This design was run with a modified .lib file in place of the original IHP SG13G2 PDK's. Gate delays, capacitances and power were changed (see the excerpt below), so these are not the results of the original IHP SG13G2. The PDK's .lef, .gds and wire RC files are unchanged.

## config.mk

```make
export PLATFORM = ihp-sg13g2
export DESIGN_NAME = serial_add_ctrl
export DESIGN_NICKNAME = d
export VERILOG_FILES = /design/src/rtl/serial_add_ctrl.sv
export SDC_FILE = /design/constraint.sdc
export NUM_CORES = 1
export LEC_CHECK = 0
export BUFFER_PORTS_ARGS = -buffer_cell sg13g2_buf_4
export CAP_MARGIN = 0
export CORE_MARGIN = 20
export CORE_UTILIZATION = 40
export DETAILED_ROUTE_END_ITERATION = 10
export HOLD_SLACK_MARGIN = 0.12
export LIB_FILES = /design/modified/sg13g2_stdcell_typ_1p20V_25C.lib
export PLACE_DENSITY_LB_ADDON = 0.08
export RECOVER_POWER = 25
export SYNTH_ARGS = -nofsm -noshare
export SYNTH_HDL_FRONTEND = slang
export SYNTH_SLANG_ARGS = --single-unit
```

## constraint.sdc

```tcl
create_clock -name clk -period 0.9 [get_ports clk]
set_input_delay 0.135 -clock clk [delete_from_list [all_inputs] [get_ports clk]]
set_output_delay 0.135 -clock clk [all_outputs]
set_load 0.005 [all_outputs]
```

## src/rtl/serial_add_ctrl.sv

```systemverilog
// Bit-serial adder: one shared full adder processes operands LSB first, one bit per clock,
// behind a valid/ready handshake on both the operand and the result side.
module serial_add_ctrl #(
    parameter int WIDTH = 8
) (
    input  logic             clk,
    input  logic             rst_n,
    input  logic             in_valid,
    output logic             in_ready,
    input  logic [WIDTH-1:0] a,
    input  logic [WIDTH-1:0] b,
    input  logic             c_in,
    output logic             out_valid,
    input  logic             out_ready,
    output logic [WIDTH-1:0] sum,
    output logic             c_out
);

    localparam int CNT_W = $clog2(WIDTH);
    localparam logic [CNT_W-1:0] CNT_LAST = CNT_W'(WIDTH - 1);

    typedef enum logic [1:0] {
        IDLE = 2'b00,
        ADD  = 2'b01,
        DONE = 2'b10
    } state_t;

    state_t           state;
    logic [CNT_W-1:0] cnt;
    logic             carry;
    logic [WIDTH-1:0] a_sh;
    logic [WIDTH-1:0] b_sh;
    logic [WIDTH-1:0] sum_sh;
    logic             c_out_q;
    logic             in_ready_q;
    logic [1:0]       fa;

    // Returns {carry, sum}.
    function automatic logic [1:0] half_add(input logic x, input logic y);
        return {x & y, x ^ y};
    endfunction

    function automatic logic [1:0] full_add(input logic x, input logic y, input logic ci);
        logic [1:0] h0;
        logic [1:0] h1;
        h0 = half_add(x, y);
        h1 = half_add(h0[0], ci);
        return {h0[1] | h1[1], h1[0]};
    endfunction

    assign fa = full_add(a_sh[0], b_sh[0], carry);

    // Gate with rst_n so the block never advertises readiness while reset is held.
    assign in_ready = in_ready_q & rst_n;
    assign sum      = sum_sh;
    assign c_out    = c_out_q;

    always_ff @(posedge clk) begin
        if (!rst_n) begin
            state      <= IDLE;
            in_ready_q <= 1'b1;
            out_valid  <= 1'b0;
            cnt        <= '0;
            carry      <= 1'b0;
            a_sh       <= '0;
            b_sh       <= '0;
            sum_sh     <= '0;
            c_out_q    <= 1'b0;
        end else begin
            case (state)
                IDLE: begin
                    if (in_valid) begin
                        a_sh       <= a;
                        b_sh       <= b;
                        carry      <= c_in;
                        cnt        <= '0;
                        in_ready_q <= 1'b0;
                        state      <= ADD;
                    end
                end
                ADD: begin
                    a_sh   <= a_sh >> 1;
                    b_sh   <= b_sh >> 1;
                    sum_sh <= {fa[0], sum_sh[WIDTH-1:1]};
                    carry  <= fa[1];
                    if (cnt == CNT_LAST) begin
                        c_out_q   <= fa[1];
                        out_valid <= 1'b1;
                        state     <= DONE;
                    end else begin
                        cnt <= cnt + CNT_W'(1);
                    end
                end
                DONE: begin
                    if (out_ready) begin
                        out_valid  <= 1'b0;
                        in_ready_q <= 1'b1;
                        state      <= IDLE;
                    end
                end
                default: begin
                    out_valid  <= 1'b0;
                    in_ready_q <= 1'b1;
                    state      <= IDLE;
                end
            endcase
        end
    end

endmodule

```

## ihp-sg13g2_excerpts/config.mk

```make
# Excerpt of ihp-sg13g2/config.mk
# A value set with ?= is a default, which the design's own settings replace.
export DONT_USE_CELLS += \
sg13g2_lgcp_1 \
sg13g2_sighold \
sg13g2_slgcp_1 \
sg13g2_dfrbp_2
export IO_PLACER_V ?= Metal2
export IO_PLACER_H ?= Metal3
export MIN_ROUTING_LAYER    ?= Metal2
export MAX_ROUTING_LAYER    ?= Metal5
```

## ihp-sg13g2_excerpts/tech.lef

```lef
# Excerpt of ihp-sg13g2/lef/sg13g2_tech.lef
LAYER Metal2
  TYPE ROUTING ;
  DIRECTION VERTICAL ;
  PITCH 0.48 ;
  WIDTH 0.20 ;
END Metal2
LAYER Metal3
  TYPE ROUTING ;
  DIRECTION HORIZONTAL ;
  PITCH 0.42 ;
  WIDTH 0.20 ;
END Metal3
LAYER Metal4
  TYPE ROUTING ;
  DIRECTION VERTICAL ;
  PITCH 0.48 ;
  WIDTH 0.20 ;
END Metal4
LAYER Metal5
  TYPE ROUTING ;
  DIRECTION HORIZONTAL ;
  PITCH 0.42 ;
  WIDTH 0.20 ;
END Metal5
# Excerpt of ihp-sg13g2/lef/sg13g2_stdcell.lef
SITE CoreSite
  CLASS CORE ;
  SIZE 0.48 BY 3.78 ;
END CoreSite
```

## ihp-sg13g2_excerpts/setRC.tcl

```tcl
# Excerpt of ihp-sg13g2/setRC.tcl
# Resistance in kohm and capacitance in pF, per um of wire. Final timing uses extracted values instead.
set_layer_rc -layer Metal2 -resistance 2.53519E-03 -capacitance 1.69121E-04
set_layer_rc -layer Metal3 -resistance 1.54329E-03 -capacitance 1.82832E-04
set_layer_rc -layer Metal4 -resistance 6.31424E-04 -capacitance 1.66454E-04
set_layer_rc -layer Metal5 -resistance 6.84051E-04 -capacitance 8.57431E-05
set_wire_rc -signal -resistance 2.07259E-03 -capacitance 1.73072E-04
set_wire_rc -clock -resistance 2.48603E-03 -capacitance 1.44812E-04
```

## ihp-sg13g2_excerpts/modified/cells.lib

```liberty
/* Modified .lib (not the original IHP SG13G2 values) */
/* An excerpt, not the whole library; the values are the modified ones that the flow read. Cells:
   for some kinds of gate, the type with the most total area after synthesis of the first run. It
   also covers part of the worst setup path after layout of the first run. Delay tables are given
   for some arcs of that path, cut to the rows and columns near its slews and loads. Of an arc's
   conditions, only those that set its delay on the path are kept. The other tables are samples, cut
   to their first index points. Everything else is left out. */
/* /design/modified/sg13g2_stdcell_typ_1p20V_25C.lib (modified) */
library (sg13g2_stdcell_typ_1p20V_25C) {
  delay_model : table_lookup;
  capacitive_load_unit (1,pf);
  leakage_power_unit : "1pW";
  time_unit : "1ns";
  voltage_unit : "1V";
  input_threshold_pct_fall : 50;
  input_threshold_pct_rise : 50;
  nom_voltage : 1.2;
  output_threshold_pct_fall : 50;
  output_threshold_pct_rise : 50;
  slew_lower_threshold_pct_fall : 20;
  slew_lower_threshold_pct_rise : 20;
  slew_upper_threshold_pct_fall : 80;
  slew_upper_threshold_pct_rise : 80;
  power_lut_template (POWER_7x7ds1) {
    variable_1 : input_transition_time;
    variable_2 : total_output_net_capacitance;
  }
  lu_table_template (TIMING_DELAY_7x7ds1) {
    variable_1 : input_net_transition;
    variable_2 : total_output_net_capacitance;
  }
  power_lut_template (passive_POWER_7x1ds1) {
    variable_1 : input_transition_time;
  }
  cell (sg13g2_a21oi_1) {
    area : 9.072;
    cell_leakage_power : 88.1473;
    pin (Y) {
      direction : "output";
      function : "!((A1*A2)+B1)";
      timing () {
        related_pin : "A1";
        timing_sense : negative_unate;
        timing_type : combinational;
        cell_rise (TIMING_DELAY_7x7ds1) {
          index_1 ("0.0186, 0.0966, 0.174");
          index_2 ("0.001, 0.0234");
          values ( \
            "0.0703653, 0.268054", \
            "0.108972, 0.316743", \
            "0.130105, 0.357678" \
          );
        }
      }
      internal_power () {
        related_pin : "B1";
        rise_power (POWER_7x7ds1) {
          index_1 ("0.0186, 0.0966");
          index_2 ("0.001, 0.0234");
          values ( \
            "0.00306464, 0.00367611", \
            "0.00298341, 0.00333601" \
          );
        }
      }
    }
    pin (A1) {
      direction : "input";
      capacitance : 0.00458116;
    }
    pin (A2) {
      direction : "input";
      capacitance : 0.00463522;
    }
    pin (B1) {
      direction : "input";
      capacitance : 0.004375;
    }
  }
  cell (sg13g2_a22oi_1) {
    area : 10.8486;
    pin (Y) {
      direction : "output";
      function : "!((A1*A2)+(B1*B2))";
      timing () {
        related_pin : "B2";
        timing_sense : negative_unate;
        timing_type : combinational;
        when : "(A1 * !A2)";
        cell_fall (TIMING_DELAY_7x7ds1) {
          index_1 ("0.0186, 0.0966, 0.174");
          index_2 ("0.001, 0.0234, 0.039");
          values ( \
            "0.0519041, 0.192762, 0.288806", \
            "0.0897755, 0.255628, 0.35271", \
            "0.111268, 0.30979, 0.413021" \
          );
        }
      }
    }
    pin (A1) {
      direction : "input";
      capacitance : 0.00471749;
    }
    pin (A2) {
      direction : "input";
      capacitance : 0.00470545;
    }
    pin (B1) {
      direction : "input";
      capacitance : 0.00461756;
    }
    pin (B2) {
      direction : "input";
      capacitance : 0.00458339;
    }
  }
  cell (sg13g2_and2_1) {
    area : 9.072;
    cell_leakage_power : 123.849;
    pin (X) {
      direction : "output";
      function : "(A*B)";
      timing () {
        related_pin : "A";
        timing_sense : positive_unate;
        timing_type : combinational;
        cell_rise (TIMING_DELAY_7x7ds1) {
          index_1 ("0.0186, 0.0966");
          index_2 ("0.001, 0.0234, 0.039");
          values ( \
            "0.0954684, 0.194518, 0.25745", \
            "0.141822, 0.242273, 0.305096" \
          );
        }
      }
    }
    pin (A) {
      direction : "input";
      capacitance : 0.00371214;
    }
    pin (B) {
      direction : "input";
      capacitance : 0.00370274;
    }
  }
  cell (sg13g2_buf_2) {
    area : 9.072;
    pin (X) {
      direction : "output";
      function : "A";
      timing () {
        related_pin : "A";
        timing_sense : positive_unate;
        timing_type : combinational;
        cell_fall (TIMING_DELAY_7x7ds1) {
          index_1 ("0.0186, 0.0966");
          index_2 ("0.001, 0.0468, 0.078");
          values ( \
            "0.0531115, 0.106634, 0.137204", \
            "0.084676, 0.13933, 0.169974" \
          );
        }
      }
    }
    pin (A) {
      direction : "input";
      capacitance : 0.00364077;
    }
  }
  cell (sg13g2_buf_8) {
    area : 23.5872;
    cell_leakage_power : 547.225;
    pin (X) {
      direction : "output";
      function : "A";
    }
    pin (A) {
      direction : "input";
      capacitance : 0.0119064;
    }
  }
  cell (sg13g2_dfrbpq_1) {
    area : 48.9888;
    cell_leakage_power : 214.417;
    pin (Q) {
      direction : "output";
      function : "IQ";
    }
    pin (CLK) {
      direction : "input";
      capacitance : 0.00312974;
      internal_power () {
        rise_power (passive_POWER_7x1ds1) {
          index_1 ("0.0186, 0.0966");
          values ( \
            "0.0208785, 0.0201483" \
          );
        }
      }
    }
    pin (D) {
      direction : "input";
      capacitance : 0.00160417;
    }
    pin (RESET_B) {
      direction : "input";
      capacitance : 0.00574793;
    }
    ff (IQ,IQN) {
      clear : "RESET_B'";
      clocked_on : "CLK";
      next_state : "D";
    }
  }
  cell (sg13g2_dfrbpq_2) {
    area : 50.8032;
    pin (Q) {
      direction : "output";
      function : "IQ";
      timing () {
        related_pin : "CLK";
        timing_sense : non_unate;
        timing_type : rising_edge;
        cell_fall (TIMING_DELAY_7x7ds1) {
          index_1 ("0.0186, 0.0966, 0.174");
          index_2 ("0.001, 0.0468");
          values ( \
            "0.181808, 0.249794", \
            "0.222767, 0.290675", \
            "0.25036, 0.318263" \
          );
        }
      }
    }
    pin (CLK) {
      direction : "input";
      capacitance : 0.00314034;
    }
    pin (D) {
      direction : "input";
      capacitance : 0.00160831;
    }
    pin (RESET_B) {
      direction : "input";
      capacitance : 0.00579771;
    }
    ff (IQ,IQN) {
      clear : "RESET_B'";
      clocked_on : "CLK";
      next_state : "D";
    }
  }
  cell (sg13g2_inv_1) {
    area : 5.4432;
    cell_leakage_power : 46.6224;
    pin (Y) {
      direction : "output";
      function : "!(A)";
      timing () {
        related_pin : "A";
        timing_sense : negative_unate;
        timing_type : combinational;
        cell_rise (TIMING_DELAY_7x7ds1) {
          index_1 ("0.0186, 0.0966, 0.174");
          index_2 ("0.001, 0.0234");
          values ( \
            "0.0215929, 0.0891417", \
            "0.0418251, 0.133748", \
            "0.0519323, 0.169082" \
          );
        }
      }
    }
    pin (A) {
      direction : "input";
      capacitance : 0.00329757;
    }
  }
  cell (sg13g2_mux2_1) {
    area : 18.144;
    cell_leakage_power : 152.73;
    pin (X) {
      direction : "output";
      function : "(!S*A0)+(S*A1)";
      timing () {
        related_pin : "A0";
        timing_sense : positive_unate;
        timing_type : combinational;
        cell_rise (TIMING_DELAY_7x7ds1) {
          index_1 ("0.0186, 0.0966");
          index_2 ("0.001, 0.0234");
          values ( \
            "0.0855388, 0.162", \
            "0.12399, 0.200812" \
          );
        }
      }
    }
    pin (A0) {
      direction : "input";
      capacitance : 0.00380935;
    }
    pin (A1) {
      direction : "input";
      capacitance : 0.00395192;
    }
    pin (S) {
      direction : "input";
      capacitance : 0.00691892;
    }
  }
  cell (sg13g2_nand2_1) {
    area : 7.2576;
    cell_leakage_power : 39.8103;
    pin (Y) {
      direction : "output";
      function : "!(A*B)";
      internal_power () {
        related_pin : "B";
        rise_power (POWER_7x7ds1) {
          index_1 ("0.0186, 0.0966");
          index_2 ("0.001, 0.0234");
          values ( \
            "0.00257032, 0.00276473", \
            "0.00236931, 0.00258536" \
          );
        }
      }
    }
    pin (A) {
      direction : "input";
      capacitance : 0.00337654;
    }
    pin (B) {
      direction : "input";
      capacitance : 0.0034844;
    }
  }
  cell (sg13g2_nand2b_2) {
    area : 14.5152;
    pin (Y) {
      direction : "output";
      function : "!(!A_N*B)";
      timing () {
        related_pin : "A_N";
        timing_sense : positive_unate;
        timing_type : combinational;
        cell_fall (TIMING_DELAY_7x7ds1) {
          index_1 ("0.0186, 0.0966, 0.174");
          index_2 ("0.001, 0.0468");
          values ( \
            "0.0842136, 0.188233", \
            "0.122387, 0.226631", \
            "0.148539, 0.254066" \
          );
        }
      }
    }
    pin (A_N) {
      direction : "input";
      capacitance : 0.00257363;
    }
    pin (B) {
      direction : "input";
      capacitance : 0.00657032;
    }
  }
  cell (sg13g2_nor2_1) {
    area : 7.2576;
    cell_leakage_power : 57.2172;
    pin (Y) {
      direction : "output";
      function : "!(A+B)";
    }
    pin (A) {
      direction : "input";
      capacitance : 0.00307109;
    }
    pin (B) {
      direction : "input";
      capacitance : 0.00294825;
    }
  }
  cell (sg13g2_nor2_2) {
    area : 10.8864;
    pin (Y) {
      direction : "output";
      function : "!(A+B)";
      timing () {
        related_pin : "B";
        timing_sense : negative_unate;
        timing_type : combinational;
        cell_rise (TIMING_DELAY_7x7ds1) {
          index_1 ("0.0186, 0.0966, 0.174");
          index_2 ("0.001, 0.0234");
          values ( \
            "0.0288866, 0.092365", \
            "0.047974, 0.123915", \
            "0.0577958, 0.1503" \
          );
        }
      }
    }
    pin (A) {
      direction : "input";
      capacitance : 0.00586135;
    }
    pin (B) {
      direction : "input";
      capacitance : 0.00566036;
    }
  }
  cell (sg13g2_o21ai_1) {
    area : 9.072;
    cell_leakage_power : 55.7216;
    pin (Y) {
      direction : "output";
      function : "!((A1+A2)*B1)";
      timing () {
        related_pin : "A1";
        timing_sense : negative_unate;
        timing_type : combinational;
        cell_rise (TIMING_DELAY_7x7ds1) {
          index_1 ("0.0186, 0.0966, 0.174");
          index_2 ("0.001, 0.0234, 0.039");
          values ( \
            "0.0634994, 0.212446, 0.314435", \
            "0.0905809, 0.24323, 0.345488", \
            "0.10819, 0.269577, 0.372209" \
          );
        }
      }
    }
    pin (A1) {
      direction : "input";
      capacitance : 0.00337155;
    }
    pin (A2) {
      direction : "input";
      capacitance : 0.0033406;
    }
    pin (B1) {
      direction : "input";
      capacitance : 0.00320963;
    }
  }
  cell (sg13g2_tiehi) {
    area : 7.2576;
    cell_leakage_power : 30.775;
    pin (L_HI) {
      direction : "output";
      function : "1";
    }
  }
  cell (sg13g2_xnor2_1) {
    area : 14.5152;
    cell_leakage_power : 99.3312;
    pin (Y) {
      direction : "output";
      function : "!(A^B)";
      timing () {
        related_pin : "A";
        timing_sense : non_unate;
        timing_type : combinational;
        cell_rise (TIMING_DELAY_7x7ds1) {
          index_1 ("0.0186, 0.0966");
          index_2 ("0.001, 0.0234, 0.039");
          values ( \
            "0.0614676, 0.210649, 0.312272", \
            "0.0925897, 0.246999, 0.349033" \
          );
        }
      }
    }
    pin (A) {
      direction : "input";
      capacitance : 0.00590288;
    }
    pin (B) {
      direction : "input";
      capacitance : 0.00534273;
    }
  }
}
```

# results with the modified .lib
# The excerpt's cells in the synthesized netlist of the first run
# cell_type count total_area_um2
set synth_cells_by_type {}
lappend synth_cells_by_type {dfrbpq_1 33 1616.6}
lappend synth_cells_by_type {a21oi_1 41 372.0}
lappend synth_cells_by_type {nand2_1 31 225.0}
lappend synth_cells_by_type {o21ai_1 19 172.4}
lappend synth_cells_by_type {nor2_1 15 108.9}
lappend synth_cells_by_type {a22oi_1 5 54.2}
lappend synth_cells_by_type {buf_8 2 47.2}
lappend synth_cells_by_type {xnor2_1 2 29.0}
lappend synth_cells_by_type {and2_1 2 18.1}
lappend synth_cells_by_type {buf_2 2 18.1}
lappend synth_cells_by_type {mux2_1 1 18.1}
lappend synth_cells_by_type {inv_1 3 16.3}
lappend synth_cells_by_type {nor2_2 1 10.9}
lappend synth_cells_by_type {tiehi 1 7.3}
lappend synth_cells_by_type {{types not in the excerpt (7)} 16 147.0}
lappend synth_cells_by_type {{all cells} 174 2861.1}

# Slew, load and delay along the final worst setup path of the first run
# Loads are pin plus wire capacitance. Wire resistance can move a delay away from a plain table lookup.
dict set report layout_launch {
  path_kind {register to register}
  launch_clock_arrival_ns 0.2001
}
# cell_type pins edge_in_out wire_delay_in_ns input_transition_ns fanout load_pF cell_delay_ns out_arrival_ns
set layout_path_arcs {}
lappend layout_path_arcs {dfrbpq_2 {CLK -> Q} {rise -> fall} 0.0000 0.0363 6 0.0351 0.2412 0.4413}
lappend layout_path_arcs {buf_2 {A -> X} {fall -> fall} 0.0009 0.0724 2 0.0091 0.0845 0.5267}
lappend layout_path_arcs {nand2b_2 {A_N -> Y} {fall -> fall} 0.0001 0.0246 2 0.0144 0.1175 0.6442}
lappend layout_path_arcs {nor2_2 {B -> Y} {fall -> rise} 0.0002 0.0559 2 0.0121 0.0724 0.7169}
lappend layout_path_arcs {a22oi_1 {B2 -> Y} {rise -> fall} 0.0002 0.0657 1 0.0060 0.1097 0.8268}
lappend layout_path_arcs {a21oi_1 {A1 -> Y} {fall -> rise} 0.0000 0.1038 1 0.0053 0.1514 0.9782}
dict set report layout_path_end {
  arrival_time_ns 0.9782
  required_time_ns 0.9446
  setup_slack_ns -0.0336
}

# results with the modified .lib
==> results.toml, run 1 <==
[final_layout]
instances_no_fill = 285
fill_cells = 334
layout-drive-gt1-share_pct = 37.9
diodes = 0
fin_util_pct = 66.2
fin_area_um2 = 4410
area_delta_synth_final_pct = 54.3
layout.nets = 301

[global_routing]
grt_overflow = 0
grt.total_usage_pct = 5.48
grt_pass1_wl_um = 9320
antenna_found_initial = 0
grt_max_degree = 9
grt_pass1_vias = 1539

[route]
num_vias = 1461
drt_iter0_drc = 24
drt_first_pass_iters = 4
ant_nets = 0
drc_errors = 0
wl_per_cell_um = 21.2
viasPerCell = 5.13
drt-total-wl_um = 6050

[min_path]
worstHoldPathCells = 3
whs_endpoint = "b_sh[4]$_SDFFE_PN0P_"
min_path_type = "in2reg"
min_from = "b[4]"

[critical_path]
cp.arrival_ns = 0.98
cp-start-kind = "flop"
ff2ff_setup_slack_ns = -0.03
crit_required_ns = 0.94
critPathMaxFanout = 6
reg2reg_depth = 5
crit_type = "reg2reg"
r2r-end = "carry$_SDFFE_PN0P_"
r2r_start = "state[1]$_SDFFE_PN0P_"
worstSetupEndpointType = "flop"

[cts]
clockBufferDepth = 2
path_clk_slew_ns = 0.04
clk_latency_ns = 0.20
cts_made_buffers = 9
cts.sinks = 33
htree_levels = 3
cts_tree = "built"
root_buffer = "buf_4"

[logic_synthesis]
ys_ff_latch = 33
synth_top_cell_area_share_pct = 56.5
syn_area_um2 = 2860
ys_seq_area_share_pct = 56.5
synth_cell_type_count = 21
yosysWarnings = 1
avgSynthCellArea_um2 = 16.4
synth_largest_area_cell = "dfrbpq_1"
syn_inst = 174
synth.area.top_cells = "dfrbpq_1 57%, a21oi_1 13%, nand2_1 7.9%, o21ai_1 6.0%, nor2_1 3.8%"

[pwr]
p_leak_uw = 0.100
p_per_area_nw_per_um2 = 1260
vdd_drop_max_mv = 16.7

[run_status]
status = "finished, violations left"
violations = "negative setup slack"

[sta]
drv_fanout = 0
period_needed_ns = 0.934
finalMaxSlewViolations = 0
layout_setup_ws_ns = -0.0336
clock_skew_ns = 0.00321
rsz0062_at_grt = "yes"
min_period_over_period_pct = 104
hold_ws_ns = 0.130
setup_viol = 15
slew_headroom_pct = 93.8
final_hold_viol_count = 0
fmax_mhz = 1070
tightest_slew_ns = 0.156

[place]
hpwl_um = 4370
dp_slack_ns = -0.102
port_buffers = 31
dp_cells = 258
routabilityCongestion = 0.484
placed_cell_area_um2 = 3740

[floorplanning]
dieArea_um2 = 15500
io_pins = 32
die_w_um = 125
start_util_pct = 42.9
coreArea_um2 = 6670
taps = 0
die_h_um = 125
rows = 21

[run]
cap_violations = 0
cell families (layout without fill, tap and decap cells):
| family | count (synthesis) | count (layout) | share of synthesized area (%) |
|---|---|---|---|
| other | 1 | 33 | 0.254 |
| buffers and inverters | 14 | 93 | 4.88 |
| and+or+nand+nor | 58 | 58 | 15.8 |
| AOI/OAI and AO/OA | 65 | 65 | 20.9 |
| muxes | 1 | 1 | 0.634 |
| xor gates and xnor gates | 2 | 2 | 1.01 |
| DFF | 33 | 33 | 56.5 |
layer usage:
| metal | track usage [%] | vias up | wire length, µm |
|---|---|---|---|
| Metal5 | 0 | - | 0 |
| Metal1 | - | 807 | - |
| Metal3 | 8.35 | 16 | 2480 |
| Metal4 | 0 | 0 | 116 |
| Metal2 | 14.3 | 638 | 3460 |
metrics by stage:
step,TNS [ns],total power [µW]
floorplan,0,4200
finish,-0.215,5580
global route,-1.49,5700
global placement,-0.725,4380
CTS,-0.327,5490
detailed placement,-1.57,4380
synthesized netlist by cell type:
cell,instances
nand3b_1,1
o21ai_1,19
nand4_1,1
and2_1,2
a21oi_1,41
and2_2,1
buf_8,2
nand2_1,31
buf_1,6
inv_1,3
xnor2_1,2
nor2b_1,1
tiehi,1
nor2_2,1
nand2b_1,5
nor2_1,15
a22oi_1,5
buf_4,1
buf_2,2
mux2_1,1
dfrbpq_1,33
worst max-delay path, stage by stage (launching register included):
cell and delay [ns]:
dfrbpq_2 0.24, buf_2 0.08, nand2b_2 0.12, nor2_2 0.07, a22oi_1 0.11, a21oi_1 0.15
worst max path at each step:
stage | startpoint | cells after the start | end
after floorplan | cnt[0]$_SDFFE_PN0P_ | 3 | cnt[0]$_SDFFE_PN0P_
final | state[1]$_SDFFE_PN0P_ | 5 | carry$_SDFFE_PN0P_
after global routing | state[1]$_SDFFE_PN0P_ | 4 | state[0]$_SDFFE_PN0P_
after detailed placement | state[0]$_SDFFE_PN0P_ | 5 | sum[5]$_SDFFE_PN0P_
after CTS | state[0]$_SDFFE_PN0P_ | 6 | out_valid$_SDFFE_PN0P_
after global placement | state[0]$_SDFFE_PN0P_ | 5 | a_sh[6]$_SDFFE_PN0P_
final cells by class:
class	count	area [µm²]	area share, %
repair buffers	74	1060	23.9
flip-flops and latches	33	1620	36.7
clock inverters	7	38.1	0.863
tie cells	33	240	5.43
clock buffers	9	131	2.96
inverters	3	18.1	0.411
multi-input cells	126	1310	29.7
report_power, final:
| group | switching (µW) | total, µW | internal, µW |
|---|---|---|---|
| logic | 236 | 574 | 338 |
| registers | 44.9 | 3960 | 3920 |
| clock network | 412 | 1040 | 630 |
| total | 693 | 5580 | 4880 |
repair_timing:
action | CTS | global route
hold endpoints to repair | 2 | 2
gates resized for setup | 33 | 37
endpoints found under the setup margin | 28 | 32
hold buffers | 2 | 2
pin swaps | 27 | 29
setup buffers | 7 | 0
cells in the final DEF (no fill, tap or decap):
| cell | count |
|---|---|
| buf_8 | 9 |
| a21oi_2 | 27 |
| dfrbpq_1 | 30 |
| tiehi | 33 |
| buf_4 | 40 |
| buf_2 | 7 |
| inv_1 | 9 |
| o21ai_1 | 19 |
| nand2_2 | 11 |
| nand2_1 | 20 |
| nor2_1 | 12 |
| nor2_2 | 4 |
| xnor2_1 | 2 |
| inv_2 | 1 |
| and2_2 | 1 |
| nand2b_2 | 2 |
| nand2b_1 | 3 |
| nand4_1 | 1 |
| dlygate4sd2_1 | 3 |
| dlygate4sd3_1 | 4 |
| and2_1 | 2 |
| a22oi_1 | 5 |
| dfrbpq_2 | 3 |
| nand3b_1 | 1 |
| nor2b_2 | 1 |
| buf_1 | 18 |
| a21oi_1 | 14 |
| mux2_1 | 1 |
| buf_16 | 2 |
registers in the layout (all words and copies together), names as in the netlist:
register and count:
a_sh 8, b_sh 8, sum 8, cnt 3, state 2, c_out 1
carry 1, in_ready_q 1, out_valid 1
No activity file was read; power rests on OpenSTA's default activity.
==> inputs of run 2 (changes only) <==
Settings changed: ABC_AREA set to 1, CORE_ASPECT_RATIO set to 0.6.
# results with the modified .lib
==> run 2 against run 1 <==
Net effect:
- the run still ends with negative setup slack unresolved
- combinational power is 11% higher
- die area is 5.7% higher
- clock power hardly changed
- largest cell class unchanged
==> results.toml, run 2 <==
[run_status]
status = "finished, violations left"
violations = "negative setup slack"

[route]
drc_errors = 0
drt_iter0_drc = 30
viasPerCell = 4.75
wl_per_cell_um = 17.4
num_vias = 1515
ant_nets = 0
drt-total-wl_um = 5560
drt_first_pass_iters = 4

[final_layout]
layout-drive-gt1-share_pct = 22.6
fin_area_um2 = 4350
layout.nets = 335
area_delta_synth_final_pct = 42.9
final_cell_mix = "45 x nor2_1, 41 x o21ai_1, 39 x buf_4"
final_common_cell = "nor2_1"
fill_cells = 414
diodes = 0
fin_util_pct = 60.2

[cts]
clockBufferDepth = 2
htree_levels = 3
clk_latency_ns = 0.21
cts_tree = "built"
path_clk_slew_ns = 0.04
cts_made_buffers = 9
cts.sinks = 33
root_buffer = "buf_4"

[pwr]
p_leak_uw = 0.114
finalPower_uw = 5720
vdd_drop_max_mv = 33.0
p_per_area_nw_per_um2 = 1320

[critical_path]
worstSetupEndpointType = "flop"
cp.arrival_ns = 0.98
critPathMaxFanout = 6
cp-start-kind = "flop"
crit_type = "reg2reg"
crit_required_ns = 0.96
reg2reg_depth = 5

[logic_synthesis]
yosysWarnings = 1
avgSynthCellArea_um2 = 14.1
synth_top_cell_area_share_pct = 53.2
synth_cell_type_count = 18
synthFlopType = "dfrbpq_1"
syn_area_um2 = 3040
ys_ff_latch = 33
syn_inst = 215
ys_seq_area_share_pct = 53.2
synth_common_cells = "47 x nor2_1, 41 x o21ai_1, 33 x dfrbpq_1"
synth.area.top_cells = "dfrbpq_1 53%, o21ai_1 12%, nor2_1 11%, nand2_1 5.5%, inv_1 5.2%"
synth_largest_area_cell = "dfrbpq_1"
synth_most_common_cell = "nor2_1"

[sta]
drv_fanout = 0
min_period_over_period_pct = 103
finalMaxSlewViolations = 0
final_hold_viol_count = 0
period_needed_ns = 0.927
fmax_mhz = 1080
slew_headroom_pct = 92.7
setup_viol = 11
layout_setup_ws_ns = -0.0275
rsz0062_at_grt = "yes"
tightest_slew_ns = 0.184
clock_skew_ns = 0.00328

[global_routing]
grtUsagemetal3_pct = 9.42
use_metal2_pct = 11.5
grt_pass1_wl_um = 9470
gr-max-usage-layer = "Metal2"
grt_overflow = 0
grt.total_usage_pct = 5.17
grt_util_metal4_pct = 0
grt_pass1_vias = 1701
antenna_found_initial = 0
grt_max_degree = 9

[floorplanning]
coreArea_um2 = 7220
die_w_um = 153
io_pins = 32
rows = 17
die_h_um = 108
dieArea_um2 = 16400
taps = 0
start_util_pct = 42.1

[place]
port_buffers = 31
hpwl_um = 4240
routabilityCongestion = 0.491
placed_cell_area_um2 = 3900
dp_slack_ns = -0.00476

[min_path]
worstHoldPathCells = 3
min_path_type = "in2reg"

[run]
cap_violations = 0
## run 2: changes by cell type in the layout (fill, tap and decap cells not counted), moves of 4 or more
| cell | before | now |
|---|---|---|
| inv_1 | 9 | 34 |
| o21ai_1 | 19 | 41 |
| nor3_1 | 0 | 5 |
| nor2_1 | 12 | 45 |
| a21oi_1 | 14 | 10 |
| nand2_2 | 11 | 6 |
| a22oi_1 | 5 | 0 |
| nor2b_1 | 0 | 9 |
| a21oi_2 | 27 | 0 |
## run 2: cells by family after synthesis
logic type	after synthesis	share of synthesized area [%]
simple gates	90	22.9
compound gates	51	15.2
buf+inv	40	8.47
flops	33	53.2
other cells	1	0.239
## run 2: routing by layer
| layer | share of wire (%) | wire (µm) |
|---|---|---|
| Metal5 | 0 | 0 |
| Metal2 | 50 | 2780 |
| Metal4 | 0.090 | 5 |
| Metal3 | 50 | 2770 |
## run 2: worst max-delay path, stage by stage (launching register included)
cell and delay, ns:
dfrbpq_2 0.21, buf_1 0.06, o21ai_1 0.16, buf_4 0.16
nand2_1 0.06, a21oi_1 0.11
## run 2: final timing paths
path	from	to	slack (ns)
worst max-delay path	state[0]$_SDFFE_PN0P_	a_sh[7]$_SDFFE_PN0P_	-0.03
worst min-delay path	a[7]	a_sh[7]$_SDFFE_PN0P_	0.16
worst max register to register	state[0]$_SDFFE_PN0P_	a_sh[7]$_SDFFE_PN0P_	-0.03
worst min register to register	cnt[2]$_SDFFE_PN0P_	cnt[2]$_SDFFE_PN0P_	0.32
## run 2: repair_timing
action / CTS / global route
endpoints found under the setup margin: 11 / 29
hold endpoints to repair: 4 / 0
pin swaps: 4 / 20
resized for setup: 8 / 27
setup buffers: 3 / 3
hold buffers: 1 / 0
cloned: 0 / 0
## run 2: per-stage QoR
stage	TNS, ns	hold WS (ns)	cells
final	-0.0875	0.161	319
after global routing	-1.54	0.155	319
after CTS	-0.0929	0.144	316
after detailed placement	-0.00511	0.301	296
after global placement	0	0.304	296
after floorplan	0	0.247	247
## run 2: cell type report
| class | instances | area (µm²) | share of cell area, % |
|---|---|---|---|
| clock buffers | 9 | 131 | 3.01 |
| clock inverters | 7 | 38.1 | 0.877 |
| inverters | 31 | 187 | 4.30 |
| multi-input cells | 141 | 1190 | 27.4 |
| flip-flops and latches | 33 | 1620 | 37.3 |
| tie cells | 33 | 240 | 5.51 |
| repair buffers | 65 | 938 | 21.6 |
## run 2: power by group
| part | total [µW] | switching (µW) | internal [µW] |
|---|---|---|---|
| clock network | 1050 | 421 | 630 |
| logic | 636 | 232 | 404 |
| registers | 4040 | 46.8 | 3990 |
| total | 5720 | 700 | 5020 |
==> inputs of run 3 (changes only) <==
Settings changed: ABC_AREA 1 to not set.
# results with the modified .lib
==> run 3 against run 2 <==
Net effect:
- the run still ends with negative setup slack unresolved
- via count decreased by 1.5%
- maximum frequency decreased by 6.0%
- non-clock buffer count increased by 8
- total power decreased by 2.3%
- hold slack got worse by 0.023 ns
- setup slack got worse by 0.059 ns
- global-route usage increased by 0.52 points
- sequential share of layout area decreased by 1.2 points
- sequential cell count unchanged
- sequential power decreased by 2%
==> results.toml, run 3 (synthesized netlist as in run 1, its figures left out) <==
[run_status]
status = "finished, violations left"
violations = "negative setup slack"

[final_layout]
layout.nets = 300
final_cell_mix = "39 x buf_4, 33 x tiehi, 29 x dfrbpq_1"
instances_no_fill = 284
diodes = 0
final_common_cell = "buf_4"
layout-drive-gt1-share_pct = 41.5
fin_area_um2 = 4510
area_delta_synth_final_pct = 57.5

[place]
hpwl_um = 4630
placed_cell_area_um2 = 3790
port_buffers = 31
routabilityCongestion = 0.490
dp_cells = 258

[route]
wl_per_cell_um = 22.2
drt_iter0_drc = 64
ant_nets = 0
viasPerCell = 5.26
drt_first_pass_iters = 4
num_vias = 1493
drt-total-wl_um = 6310
drc_errors = 0

[floorplanning]
die_w_um = 149
taps = 0
coreArea_um2 = 6590
rows = 16
io_pins = 32
die_h_um = 106
dieArea_um2 = 15700
start_util_pct = 43.4

[sta]
clock_skew_ns = 0.00265
fin_tns_setup_ns = -1.15
setup_viol = 30
final_hold_viol_count = 0
slew_headroom_pct = 94.2
tightest_slew_ns = 0.147
rsz0062_at_grt = "yes"
fmax_mhz = 1010
hold_ws_ns = 0.138
period_needed_ns = 0.987
drv_fanout = 0
min_period_over_period_pct = 110
layout_setup_ws_ns = -0.0869
finalMaxSlewViolations = 0

[global_routing]
grt_max_degree = 9
antenna_found_initial = 0
grt_pass1_wl_um = 9910
grt_pass1_vias = 1592
grt_overflow = 0
grt.total_usage_pct = 5.68

[cts]
cts_made_buffers = 9
cts_tree = "built"
htree_levels = 3
clk_latency_ns = 0.20
root_buffer = "buf_4"
clockBufferDepth = 2
path_clk_slew_ns = 0.04
cts.sinks = 33

[pwr]
power.switching_uw = 693
p_comb_share_pct = 10.6
vdd_drop_max_mv = 11.7
p_per_area_nw_per_um2 = 1240
p_int_uw = 4900
sequentialPowerShare_pct = 70.8
p_leak_uw = 0.0977
p_clk_share_pct = 18.6
p_sw_share_pct = 12.4

[min_path]
min_path_type = "in2reg"

[critical_path]
ff2ff_setup_slack_ns = -0.09
cp.arrival_ns = 1.04
critPathMaxFanout = 5
worstSetupEndpointType = "flop"
crit_required_ns = 0.96
crit_type = "reg2reg"
cp-start-kind = "flop"

[run]
cap_violations = 0
run 3: cell types whose count changed in the layout (fill, tap and decap cells not counted), sizes merged, moves of 5 or more:
cell and change:
nor2 -33, nor3 -5, o21ai -22, buf +7
nor2b -9, a21oi +31, a22oi +5, nand2 +8
inv -28
run 3: stage by stage:
step                util [%]  worst slack (ns)  total power (µW)
CTS                     64.0           -0.0392              5520
finish                  68.4           -0.0869              5600
detailed placement      57.5           -0.0946              4410
global route            68.4            -0.154              5720
floorplan                  -            0.0198              4200
global placement        57.5           -0.0618              4410
run 3: cell type report:
type | count | area [µm²]
Clock inverter | 7 | 38.1
Inverter | 3 | 18.1
Multi-Input combinational cell | 126 | 1330
Clock buffer | 9 | 131
Timing Repair Buffer | 73 | 1120
Tie cell | 33 | 240
Sequential cell | 33 | 1620
Fill cell | 315 | 2080
run 3: layer usage:
layer   wire length (µm)  vias up  track usage, %  part of all wire [%]
Metal4               129        0               0                   2.0
Metal3              2600       24            8.70                    41
Metal2              3580      667            14.8                    57
Metal1                 -      802               -                     -
Metal5                 0        -               0                     0
run 3: repair_timing:
action                                  CTS  global route
endpoints found under the setup margin   27            32
hold buffers                              1             1
pin swaps                                26            23
gates resized for setup                  38            39
setup buffers                             5             4
hold endpoints to repair                  1             1
run 3: worst paths after layout:
kind	startpoint	end	depth (start not counted)
setup / recovery	state[1]$_SDFFE_PN0P_	cnt[1]$_SDFFE_PN0P_	6
hold / removal	a[6]	a_sh[6]$_SDFFE_PN0P_	3
setup reg to reg	state[1]$_SDFFE_PN0P_	cnt[1]$_SDFFE_PN0P_	6
hold reg to reg	sum[0]$_SDFFE_PN0P_	sum[0]$_SDFFE_PN0P_	2
run 3: worst max-delay path, stage by stage, from the launching register on:
cell      delay [ns]
dfrbpq_2        0.24
buf_8           0.09
nand2b_2        0.15
buf_8           0.10
o21ai_1         0.10
inv_1           0.07
a21oi_2         0.10
run 3: power by group through the flow:
stage | Sequential [µW] | Combinational (µW) | Clock (µW)
floorplan | 3980 | 212 | 0
global placement | 3990 | 419 | 0
detailed placement | 3990 | 423 | 0
CTS | 3960 | 495 | 1060
global route | 3960 | 629 | 1130
finish | 3960 | 591 | 1040
